[config.mk]
export PLATFORM = asap7
export DESIGN_NAME = imem_loader_rv32i
export DESIGN_NICKNAME = d
export VERILOG_FILES = /design/src/rtl/imem_loader_rv32i.sv
export SDC_FILE = /design/constraint.sdc
export NUM_CORES = 1
export LEC_CHECK = 0
export ABC_AREA = 1
export BUFFER_PORTS_ARGS = -buffer_cell BUFx2_ASAP7_75t_R
export CAP_MARGIN = 20
export CORE_ASPECT_RATIO = 0.75
export CORE_MARGIN = 1
export CORE_UTILIZATION = 35
export CORNER = WC
export DETAILED_ROUTE_END_ITERATION = 16
export PLACE_DENSITY = 0.6
export SYNTH_ARGS = -nofsm -noshare
export SYNTH_HDL_FRONTEND = slang
export SYNTH_SLANG_ARGS = --single-unit
[constraint.sdc]
# times in ps, capacitances in fF
create_clock -name clock -period 730 [get_ports clock]
set_input_delay 73 -clock clock [delete_from_list [all_inputs] [get_ports clock]]
set_output_delay 73 -clock clock [all_outputs]
set_load 1 [all_outputs]
[src/rtl/imem_loader_rv32i.sv]
// imem_loader_rv32i: byte-stream boot loader that fills the RV32I instruction memory and releases the CPU reset once the checksum matches
// Ports: clock/reset (async, active-high); in_valid/in_data/in_ready byte stream; reload restarts from DONE or ERROR;
// imem_we/imem_waddr/imem_wdata instruction-memory write port; cpu_reset, load_done, load_error, words_loaded status.
module imem_loader_rv32i #(
  parameter int AW = 8
) (
  input  logic          clock,
  input  logic          reset,
  input  logic          in_valid,
  input  logic [7:0]    in_data,
  output logic          in_ready,
  input  logic          reload,
  output logic          imem_we,
  output logic [AW-1:0] imem_waddr,
  output logic [31:0]   imem_wdata,
  output logic          cpu_reset,
  output logic          load_done,
  output logic          load_error,
  output logic [15:0]   words_loaded
);
  typedef enum logic [2:0] {HDR0, HDR1, DATA, CHK, DONE, ERR} state_t;
  localparam logic [16:0] CAP = 17'(1) << AW;
  state_t        state_q, state_d;
  logic [15:0]   n_q, n_d, cnt_q, cnt_d;
  logic [1:0]    idx_q, idx_d;
  logic [23:0]   sh_q, sh_d;
  logic [7:0]    sum_q, sum_d;
  logic          we_q, we_d;
  logic [AW-1:0] addr_q, addr_d;
  logic [31:0]   data_q, data_d;
  logic          acc;
  assign in_ready     = (state_q != DONE) && (state_q != ERR);
  assign acc          = in_valid & in_ready;
  assign cpu_reset    = state_q != DONE;
  assign load_done    = state_q == DONE;
  assign load_error   = state_q == ERR;
  assign imem_we      = we_q;
  assign imem_waddr   = addr_q;
  assign imem_wdata   = data_q;
  assign words_loaded = cnt_q;
  always_comb begin
    state_d = state_q;
    n_d     = n_q;
    cnt_d   = cnt_q;
    idx_d   = idx_q;
    sh_d    = sh_q;
    sum_d   = sum_q;
    we_d    = 1'b0;
    addr_d  = addr_q;
    data_d  = data_q;
    if (acc) begin
      case (state_q)
        HDR0: begin
          n_d[7:0] = in_data;
          state_d  = HDR1;
        end
        HDR1: begin
          n_d[15:8] = in_data;
          state_d   = ({1'b0, in_data, n_q[7:0]} > CAP) ? ERR :
                      ({in_data, n_q[7:0]} == 16'd0) ? CHK : DATA;
        end
        DATA: begin
          sum_d = sum_q + in_data;
          idx_d = idx_q + 2'd1;
          sh_d  = {in_data, sh_q[23:8]};
          if (idx_q == 2'd3) begin
            we_d    = 1'b1;
            addr_d  = cnt_q[AW-1:0];
            data_d  = {in_data, sh_q};
            cnt_d   = cnt_q + 16'd1;
            state_d = (cnt_q == n_q - 16'd1) ? CHK : DATA;
          end
        end
        CHK:     state_d = (in_data == sum_q) ? DONE : ERR;
        default: state_d = state_q;
      endcase
    end
    if (reload && !in_ready) begin
      state_d = HDR0;
      sum_d   = 8'd0;
      cnt_d   = 16'd0;
      idx_d   = 2'd0;
    end
  end
  always_ff @(posedge clock or posedge reset) begin
    if (reset) begin
      state_q <= HDR0;
      n_q     <= '0;
      cnt_q   <= '0;
      idx_q   <= '0;
      sh_q    <= '0;
      sum_q   <= '0;
      we_q    <= 1'b0;
      addr_q  <= '0;
      data_q  <= '0;
    end else begin
      state_q <= state_d;
      n_q     <= n_d;
      cnt_q   <= cnt_d;
      idx_q   <= idx_d;
      sh_q    <= sh_d;
      sum_q   <= sum_d;
      we_q    <= we_d;
      addr_q  <= addr_d;
      data_q  <= data_d;
    end
  end
endmodule

# == After elaboration in Yosys (flattened, before gate mapping) ==
# Cells that the tools add are included.
# totals
ff_bits,110
in_bits,12
out_inout_bits,61
word_cells,64
# classes
n_addsub,4
order_cmp,1
n_eq_ne,11
n_mux,21
bitwise,1
n_reduce_logical,16
# ops
operator,count
16-bit 2-to-1 mux,4
8-bit 2-to-1 mux,3
16-bit by 1-bit adder with 16-bit output (second input constant),1
16-bit equality test,1
16-bit by 9-bit > comparator with 1-bit output (second input constant),1
16-bit zero test,1
16-bit by 1-bit subtractor with 16-bit output (second input constant),1
3-bit 2-to-1 mux,4
3-bit case mux with 4 select lines,1
3-bit inequality test (second input constant),3
3-bit AND reduction,3
8-bit adder,1
8-bit equality test,1
2-bit AND reduction,4
3-bit by 2-bit equality test with 1-bit output (second input constant),2
3-bit equality test (second input constant),2
1-bit 2-to-1 mux,6
2-bit 2-to-1 mux,3
2-bit nonzero test,3
5-bit nonzero test,1
3-bit by 1-bit equality test with 1-bit output (second input constant),1
3-bit zero test,1
2-bit by 1-bit adder with 2-bit output (second input constant),1
2-bit equality test (second input constant),1
other kinds (3),4

# == Logic depth before layout (Yosys ltp) ==
# Gate-level depths: netlist of the first run.
# depth
ltp_word,7
depth_mapped,12

# == Worst setup path before layout of the first run ==
# No wires, ideal clock.
# synth_timing
kind,reg2reg
start,register sum_q[1]
end,register sum_q[7]
arrival_time_ps,475.3
setup_slack_ps,221.5
path_stages_with_launch,12
n_path_buf,1
path_cell_list,DFFASRHQNx1 -> INVx1 -> OA21x2 -> AOI22x1 -> NOR2x1 -> OAI21x1 -> OAI21x1 -> FAx1 -> FAx1 -> XNOR2x2 -> AO32x1 -> BUFx2
# synth_between
elab_chain_cells,4
# synth_rtl
item,line_no,source
from (decl),27,"logic [7:0] sum_q, sum_d;"
from (signal assigned),102,sum_q <= sum_d;
8-bit adder,63,sum_d = sum_q + in_data;
8-bit 2-to-1 mux,52,case (state_q)
8-bit 2-to-1 mux,51,if (acc) begin
8-bit 2-to-1 mux,78,if (reload && !in_ready) begin
# No other way between the ends. The select of a mux whose other input is x is not followed.
# A chain may end at the register's enable or synchronous reset.

# == Worst setup path after layout of the first run ==
# layout_timing
start,register state_q[2]
end,register sum_q[3]
# layout_between
elab_chain_cells,6
word_cells_on_any_way,11
cone_classes,eq/ne (3); mux (1); bitwise (1); reduce/logical (6)
# layout_rtl
item,line_no,source
from (decl),23,"state_t state_q, state_d;"
from (signal assigned),97,state_q <= state_d;
3-bit inequality test,32,assign in_ready = (state_q != DONE) && (state_q != ERR);
1-bit logical AND,32,
1-bit zero test,78,
1-bit logical AND,78,
2-bit nonzero test (no line),-,
2-bit AND reduction (no line),-,
# Several ways; a longest one is shown, not always the timed one.

==> flow_summary.ini, run 1 <==
[critical_path]
slowest_delay_ps = 134
endpoint_kind = flop
r2r-end = sum_q[3]$_DFFE_PP0P_
worstPathRequired_ps = 805
crit_arrival_ps = 596
crit_slowest_cell = DFFASRHQNx1
regToRegSetupSlack_ps = 209
r2r_cells = 5
crit_type = reg -> reg
cp_max_fo = 50
crit_chain = AND3x4 > NAND2x2 > BUFx3 > AND2x2 > AO32x1
start_kind = flop
r2r_start = state_q[2]$_DFFE_PP0P_

[timing]
finalHoldViolCount = 0
worst_slack_ps = 209
slew_violations = 0
slew_headroom_pct = 17.1
fin_crit_sh_pct = 71.4
final-setup-viol-count = 0
fin_skew_ps = 8.56
fmax_ghz = 1.92
holdWs_ps = 8.93
rsz0062_at_grt = false
tns_ps = 0
fin_crit_ps = 521
tightestPinTransition_ps = 265

[run_status]
outcome = finished clean

[logic_synthesis]
syn_area_um2 = 87.6
synth_cell_type_count = 32
ys_ff_latch = 110
syn_avg_cell_area_um2 = 0.137
synth_cells = 638
ys_seq_area_share_pct = 47.6
yosys_warnings = 1

[min_path]
hp-class = in -> reg
holdPathEnd = n_q[12]$_DFFE_PP0P_
hold-path-cell-count = 2
hold_start = in_data[4]

[clock_network]
numCtsBuffers = 9
cts_root_buffer = BUFx4
clk_path_buf_depth = 2
cts_tree = done
postCtsResizedCells = 0
h-tree-depth = 3
cts.sinks = 110
worstSkewPairLatency_ps = 101
cts.clk_slew.worst_paths_ps = 50

[placement]
gp_congestion = 0.580
dp_worst_setup_slack_ps = 186
dp_hpwl_um = 1260
io_buffers = 72

[drt]
wirelength_um = 1720
post-route-drc-count = 0
post_drt_wl_per_cell_um = 1.94
antenna_left = 0
drt_iter0_drc = 176
dr.pass1.iters = 4
dr_total_vias = 5678
viasPerCell = 6.40

[grt]
grt_overflow_total = 0
grt_pass1_vias = 5099
grt_usage_pct = 6.75
grt_pass1_wl_um = 2710
grt_max_degree = 62

[floorplan]
rows = 50
fp.dieArea_um2 = 318
io_pins = 73
die_x_um = 20.3
fp.coreArea_um2 = 246
start_util_pct = 35.7
die_h_um = 15.7

[final_layout]
mostFrequentLayoutCell = INVx1
drive_gt1_share_pct = 20.3
fill_cells = 1269
layout.cells.most_common_list = 128 x INVx1, 110 x DFFASRHQNx1, 110 x TIEHIx1
final_util_pct = 40.4
fin_nets = 797
syn2layout_area_growth_pct = 13.2
n_antenna_cell = 0

[flow_run]
cap_violations = 0

[power]
p_total_uw = 343
irDropWorstVdd_mv = 1.49
leakage_nw = 930
power_density_nw_per_um2 = 3460
Yosys cell counts, drive strengths merged:
cell | instances | share of area (%)
BUF | 56 | 4.7
AO32 | 32 | 4.3
AND3 | 18 | 2.1
NOR3 | 4 | 0.73
OR3 | 7 | 0.70
DFFASRHQN | 110 | 48
NOR2 | 84 | 8.7
FA | 3 | 0.70
AND4 | 6 | 0.72
AO21 | 63 | 6.3
AOI211 | 1 | 0.20
INV | 130 | 6.5
NAND3 | 7 | 1.3
NAND2 | 38 | 4.1
OA21 | 12 | 1.4
AOI21 | 9 | 1.2
OAI21 | 10 | 1.3
OR2 | 2 | 0.20
TIEHI | 1 | 0.050
XOR2 | 18 | 3.3
AND5 | 1 | 0.13
XNOR2 | 13 | 2.4
OR4 | 5 | 0.58
AOI22 | 2 | 0.33
AND2 | 6 | 0.67
sequential cells by signal, indices dropped and copies added, names as in the netlist:
| name | count |
|---|---|
| state_q | 3 |
| idx_q | 2 |
| imem_waddr | 8 |
| imem_wdata | 32 |
| sh_q | 24 |
| words_loaded | 16 |
| imem_we | 1 |
| n_q | 16 |
| sum_q | 8 |
critical path, delay by kind of cell (launching register included):
| family | cells | cell delay [ps] |
|---|---|---|
| buf+inv | 1 | 115 |
| simple gates | 3 | 188 |
| flops | 1 | 134 |
| compound gates | 1 | 43 |
metal layers:
metal  vias to the layer above  GRT usage, %  routed length [um]
M7                           -             0                   0
M6                           0             0                   0
M5                           0          1.05                  29
M4                          35          2.56                 141
M3                         269          11.2                 713
M2                        3215          18.5                 833
M1                        2159             -                   -
cells by family after synthesis:
kind of cell    Yosys count  share of synthesized area (%)
fa+ha+maj                 3                          0.699
xor+xnor                 31                           5.67
other cells               1                         0.0499
simple gates            178                           19.8
compound gates          129                           15.0
buf+inv                 186                           11.2
flops                   110                           47.6
where the power goes:
| part | switching [mW] | leakage, nW | internal, mW | total [mW] |
|---|---|---|---|---|
| sequential | 0.0228 | 231 | 0.124 | 0.148 |
| clock | 0.0505 | 27.1 | 0.0235 | 0.0740 |
| combinational | 0.0622 | 672 | 0.0589 | 0.122 |
| total | 0.135 | 930 | 0.207 | 0.343 |
worst max-delay path by stage:
stage,end,startpoint,depth (start not counted)
final,sum_q[3]$_DFFE_PP0P_,state_q[2]$_DFFE_PP0P_,5
after global routing,sum_q[7]$_DFFE_PP0P_,sum_q[1]$_DFFE_PP0P_,10
after floorplan,idx_q[0]$_DFFE_PP0P_,reset,1
after detailed placement,sum_q[7]$_DFFE_PP0P_,in_data[0],12
after global placement,sum_q[7]$_DFFE_PP0P_,in_data[0],12
after CTS,sum_q[3]$_DFFE_PP0P_,state_q[2]$_DFFE_PP0P_,5
per-stage QoR:
step                area [um^2]  std cells
finish                     99.2        887
global route               99.2        887
CTS                        99.0        884
detailed placement         96.8        867
global placement           96.8        867
floorplan                  92.4        747
timing repair:
item                                   4_1_cts  5_1_grt
setup buffers                                0        0
hold buffers                                 1        3
endpoints found under the hold margin        1        3
cell type report:
type                    count  area (um^2)  area share (%)
clock buffers              10        0.991           0.999
repair buffers             80         5.89            5.94
well taps                 100         2.92            2.94
inverters                 130         5.74            5.79
clock inverters             6         1.08            1.09
flip-flops and latches    110         41.7            42.0
tie cells                 110         4.81            4.85
multi-input cells         341         36.1            36.4
Note: power is estimated with default switching activity, not from simulation.
==> inputs of run 2 (changes only) <==
==> constraint.sdc (replaced) <==
# times in ps, capacitances in fF
create_clock -name clock -period 510 [get_ports clock]
set_input_delay 51 -clock clock [delete_from_list [all_inputs] [get_ports clock]]
set_output_delay 51 -clock clock [all_outputs]
set_load 1 [all_outputs]
==> flow_summary.ini, run 2 (synthesized netlist as in run 1, its figures left out) <==
[power]
irDropWorstVdd_mv = 1.50
sequentialPowerShare_pct = 40.4
power_frac_comb_pct = 37.2
power_switching_uw = 189
intPower_uw = 315
power_density_nw_per_um2 = 5010
leakage_nw = 968
p_total_uw = 506
sw_frac_of_total_pct = 37.5
clkPwrFrac_pct = 22.4

[clock_network]
worstSkewPairLatency_ps = 99
postCtsResizedCells = 0
cts_root_buffer = BUFx4
clk_path_buf_depth = 2
numCtsBuffers = 9
cts.clk_slew.worst_paths_ps = 48
cts.sinks = 110
h-tree-depth = 3
cts_tree = done

[floorplan]
io_pins = 73
die_x_um = 20.3
start_util_pct = 35.7
die_h_um = 15.7
rows = 50
fp.dieArea_um2 = 318
fp.coreArea_um2 = 246

[timing]
fin_crit_sh_pct = 94.8
tns_ps = 0
slew_violations = 0
holdWs_ps = 11.1
fin_skew_ps = 8.02
fmax_ghz = 2.07
rsz0062_at_grt = false
slew_headroom_pct = 32.7
tightestPinTransition_ps = 215
finalHoldViolCount = 0
fin_crit_ps = 484
final-setup-viol-count = 0
worst_slack_ps = 26.4

[run_status]
outcome = finished clean

[final_layout]
syn2layout_area_growth_pct = 15.1
fin_nets = 821
largest_reg_flops = 32
final_util_pct = 41.1
mostFrequentLayoutCell = INVx1
layout.cells.most_common_list = 128 x INVx1, 110 x DFFASRHQNx1, 110 x TIEHIx1
drive_gt1_share_pct = 22.7
fill_cells = 1308
register_area_um2 = 41.7
n_antenna_cell = 0
multiInputGateArea_um2 = 36.1

[critical_path]
start_kind = flop
crit_arrival_ps = 562
cp_max_fo = 3
crit_type = reg -> reg
endpoint_kind = flop
regToRegSetupSlack_ps = 26
worstPathRequired_ps = 589

[drt]
wirelength_um = 1740
routed-wl-m4_um = 145
routed.top_layer = M5
drt_iter0_drc = 115
antenna_left = 0
m2_length_um = 815
post-route-drc-count = 0
dr_total_vias = 5736
viasPerCell = 6.30
dr.pass1.iters = 3
m3_length_um = 741
post_drt_wl_per_cell_um = 1.91

[grt]
grt_overflow_total = 0
grt_pass1_wl_um = 2720
grt_usage_pct = 6.80
grt_max_degree = 61
grt_pass1_vias = 5208

[min_path]
hp-class = in -> reg

[placement]
dp_hpwl_um = 1310
io_buffers = 72
dp_worst_setup_slack_ps = 18.9
gp_congestion = 0.568

[flow_run]
cap_violations = 0
-- run 2: critical path, cell delays in order, from the launching register on --
cell and delay, ps:
DFFASRHQNx1 99, NOR2x1 28, AO21x1 39, AOI22x1 32
NOR2x1 33, OAI21x1 29, OAI21x1 26, FAx1 46
FAx1 44, XNOR2x2 50, AO32x1 36
-- run 2: area by class of cell --
| cell class | count | share of cell area (%) |
|---|---|---|
| Tie cell | 110 | 4.77 |
| Multi-Input combinational cell | 341 | 35.8 |
| Tap cell | 100 | 2.89 |
| Clock buffer | 13 | 1.56 |
| Timing Repair Buffer | 104 | 7.66 |
| Sequential cell | 110 | 41.3 |
| Inverter | 130 | 5.71 |
| Clock inverter | 3 | 0.289 |
-- run 2: layer usage --
layer  vias up  global-route usage (%)
M1        2207                       -
M2        3209                    17.9
M3         275                    12.0
M4          45                    2.20
M5           0                    1.40
M6           0                       0
M7           -                       0
-- run 2: through the flow --
| stage | std cells | area [um^2] |
|---|---|---|
| finish | 911 | 101 |
| global route | 911 | 101 |
| CTS | 911 | 101 |
| floorplan | 747 | 92.4 |
| detailed placement | 885 | 98.3 |
| global placement | 885 | 98.3 |
-- run 2: timing repair --
item,CTS,global route
endpoints found under the hold margin,46,0
hold buffers,10,0
setup buffers,0,0
-- run 2: final timing paths --
path | start | endpoint | depth (start not counted)
setup / recovery | sum_q[0]$_DFFE_PP0P_ | sum_q[7]$_DFFE_PP0P_ | 10
hold / removal | in_data[2] | n_q[10]$_DFFE_PP0P_ | 3
setup reg to reg | sum_q[0]$_DFFE_PP0P_ | sum_q[7]$_DFFE_PP0P_ | 10
hold reg to reg | imem_wdata[25]$_DFFE_PP0P_ | imem_wdata[25]$_DFFE_PP0P_ | 2
max in group asynchronous | reset | state_q[0]$_DFFE_PP0P_ | 5
min in group asynchronous | reset | imem_waddr[2]$_DFFE_PP0P_ | 4
-- run 2: power by group through the flow --
stage | registers (mW) | logic, mW | clock network [mW]
CTS | 0.204 | 0.190 | 0.117
global placement | 0.209 | 0.187 | 0
detailed placement | 0.209 | 0.188 | 0
floorplan | 0.207 | 0.163 | 0
finish | 0.204 | 0.188 | 0.113
global route | 0.206 | 0.199 | 0.121
==> inputs of run 3 (changes only) <==
--- a/config.mk
+++ b/config.mk
@@ -14,6 +14,7 @@
 export CORNER = WC
 export DETAILED_ROUTE_END_ITERATION = 16
 export PLACE_DENSITY = 0.6
+export RECOVER_POWER = 50
 export SYNTH_ARGS = -nofsm -noshare
 export SYNTH_HDL_FRONTEND = slang
 export SYNTH_SLANG_ARGS = --single-unit
==> flow_summary.ini, run 3 (synthesized netlist as in run 1, its figures left out) <==
[floorplan]
start_util_pct = 35.7
io_pins = 73
fp.coreArea_um2 = 246
die_x_um = 20.3
die_h_um = 15.7
rows = 50
fp.dieArea_um2 = 318

[power]
irDropWorstVdd_mv = 1.50
power_density_nw_per_um2 = 5020
p_total_uw = 506
leakage_nw = 965

[clock_network]
cts_root_buffer = BUFx4
worstSkewPairLatency_ps = 100
cts_setup_buffers = 0
cts.clk_slew.worst_paths_ps = 48
h-tree-depth = 3
cts.sinks = 110
clk_path_buf_depth = 2
numCtsBuffers = 9
cts_tree = done

[critical_path]
slowest_delay_ps = 99
path_delay_family = compound AO/OA/AOI/OAI gates
start_kind = flop
crit_type = reg -> reg
crit_arrival_ps = 562
worst-path-buf-inv = 0
worstPathRequired_ps = 589
crit_chain = NOR2x1 > AO21x1 > AOI22x1 > NOR2x1 > OAI21x1 > OAI21x1 > FAx1 > FAx1 > XNOR2x2 > AO32x1
crit_slowest_cell = DFFASRHQNx1
r2r_cells = 10
endpoint_kind = flop
path_depth = 10
cp_max_fo = 3

[placement]
dp_hpwl_um = 1310
gp_congestion = 0.568
io_buffers = 72

[final_layout]
n_antenna_cell = 0
fin_nets = 821
layout.cells.most_common_list = 129 x INVx1, 110 x DFFASRHQNx1, 110 x TIEHIx1
syn2layout_area_growth_pct = 14.9
drive_gt1_share_pct = 22.6
largest_reg_flops = 32
mostFrequentLayoutCell = INVx1

[timing]
tightestPinTransition_ps = 434
fin_crit_ps = 483
slew_headroom_pct = -35.7
slew_violations = 93
final-setup-viol-count = 0
fin_crit_sh_pct = 94.7
rsz0062_at_grt = false
fmax_ghz = 2.07
finalHoldViolCount = 0
fin_skew_ps = 8.17
tns_ps = 0

[drt]
drt_iter0_drc = 115
routed-wl-m4_um = 141
wirelength_um = 1740
dr.pass1.iters = 4
m3_length_um = 740
viasPerCell = 6.35
post_drt_wl_per_cell_um = 1.91
m2_length_um = 820
dr_total_vias = 5785
antenna_left = 0
post-route-drc-count = 0

[flow_run]
cap_violations = 0

[grt]
grt_overflow_total = 0
grt_pass1_wl_um = 2720
grt_pass1_vias = 5208
grt_usage_pct = 6.80
grt_max_degree = 61

[run_status]
outcome = finished, violations left
violations = slew limit

[min_path]
hp-class = in -> reg
hold-path-cell-count = 3
## run 3: cell types whose count changed in the layout (fill, tap and decap cells not counted)
cell	change
BUFx2	+1
INVx1	+1
BUFx6f	-1
INVx5	-1
## run 3: area by class of cell
cell class	count	area, um^2
inverter	130	5.70
tap	100	2.92
fill	1310	145
multi-input combinational	341	36.1
clock inverter	3	0.292
timing repair buffer	104	7.65
clock buffer	13	1.57
sequential	110	41.7
tie	110	4.81
## run 3: stage by stage
| step | utilization (%) | instances | cell area [um^2] | worst slack (ps) | hold slack [ps] |
|---|---|---|---|---|---|
| final | 41.0 | 911 | 101 | 26.9 | 10.8 |
| after global routing | 41.0 | 911 | 101 | 3.45 | 5.51 |
| after CTS | 41.1 | 911 | 101 | 23.4 | 7.40 |
| after detailed placement | 40.0 | 885 | 98.3 | 18.9 | 85.1 |
| after global placement | 40.0 | 885 | 98.3 | 27.5 | 84.7 |
| after floorplan | - | 747 | 92.4 | 1.48 | 61.6 |
## run 3: what timing repair did
action                                 4_1_cts  5_1_grt
hold buffers                                10        0
gates resized for setup                      0        0
endpoints found under the hold margin       46        0
## run 3: metal layers
layer	vias to the layer above	global-route usage, %	share of wire [%]
M1	2207	-	-
M5	0	1.40	2.1
M3	271	12.0	43
M7	-	0	0
M6	0	0	0
M2	3262	17.9	47
M4	45	2.20	8.1
## run 3: worst paths after layout
path	slack, ps	end	from
hold reg to reg	98	imem_wdata[25]$_DFFE_PP0P_	imem_wdata[25]$_DFFE_PP0P_
hold / removal	11	n_q[10]$_DFFE_PP0P_	in_data[2]
min in group asynchronous	115	imem_waddr[2]$_DFFE_PP0P_	reset
setup reg to reg	27	sum_q[7]$_DFFE_PP0P_	sum_q[0]$_DFFE_PP0P_
max in group asynchronous	36	state_q[0]$_DFFE_PP0P_	reset
setup / recovery	27	sum_q[7]$_DFFE_PP0P_	sum_q[0]$_DFFE_PP0P_
## run 3: where the power goes
part / total [mW] / switching [mW] / internal, mW
Clock: 0.114 / 0.0664 / 0.0473
Combinational: 0.188 / 0.0977 / 0.0897
Sequential: 0.204 / 0.0256 / 0.178
## run 3: worst min-delay path, stage by stage
cell    delay, ps
BUFx2          23
BUFx2          33
AO21x1         33
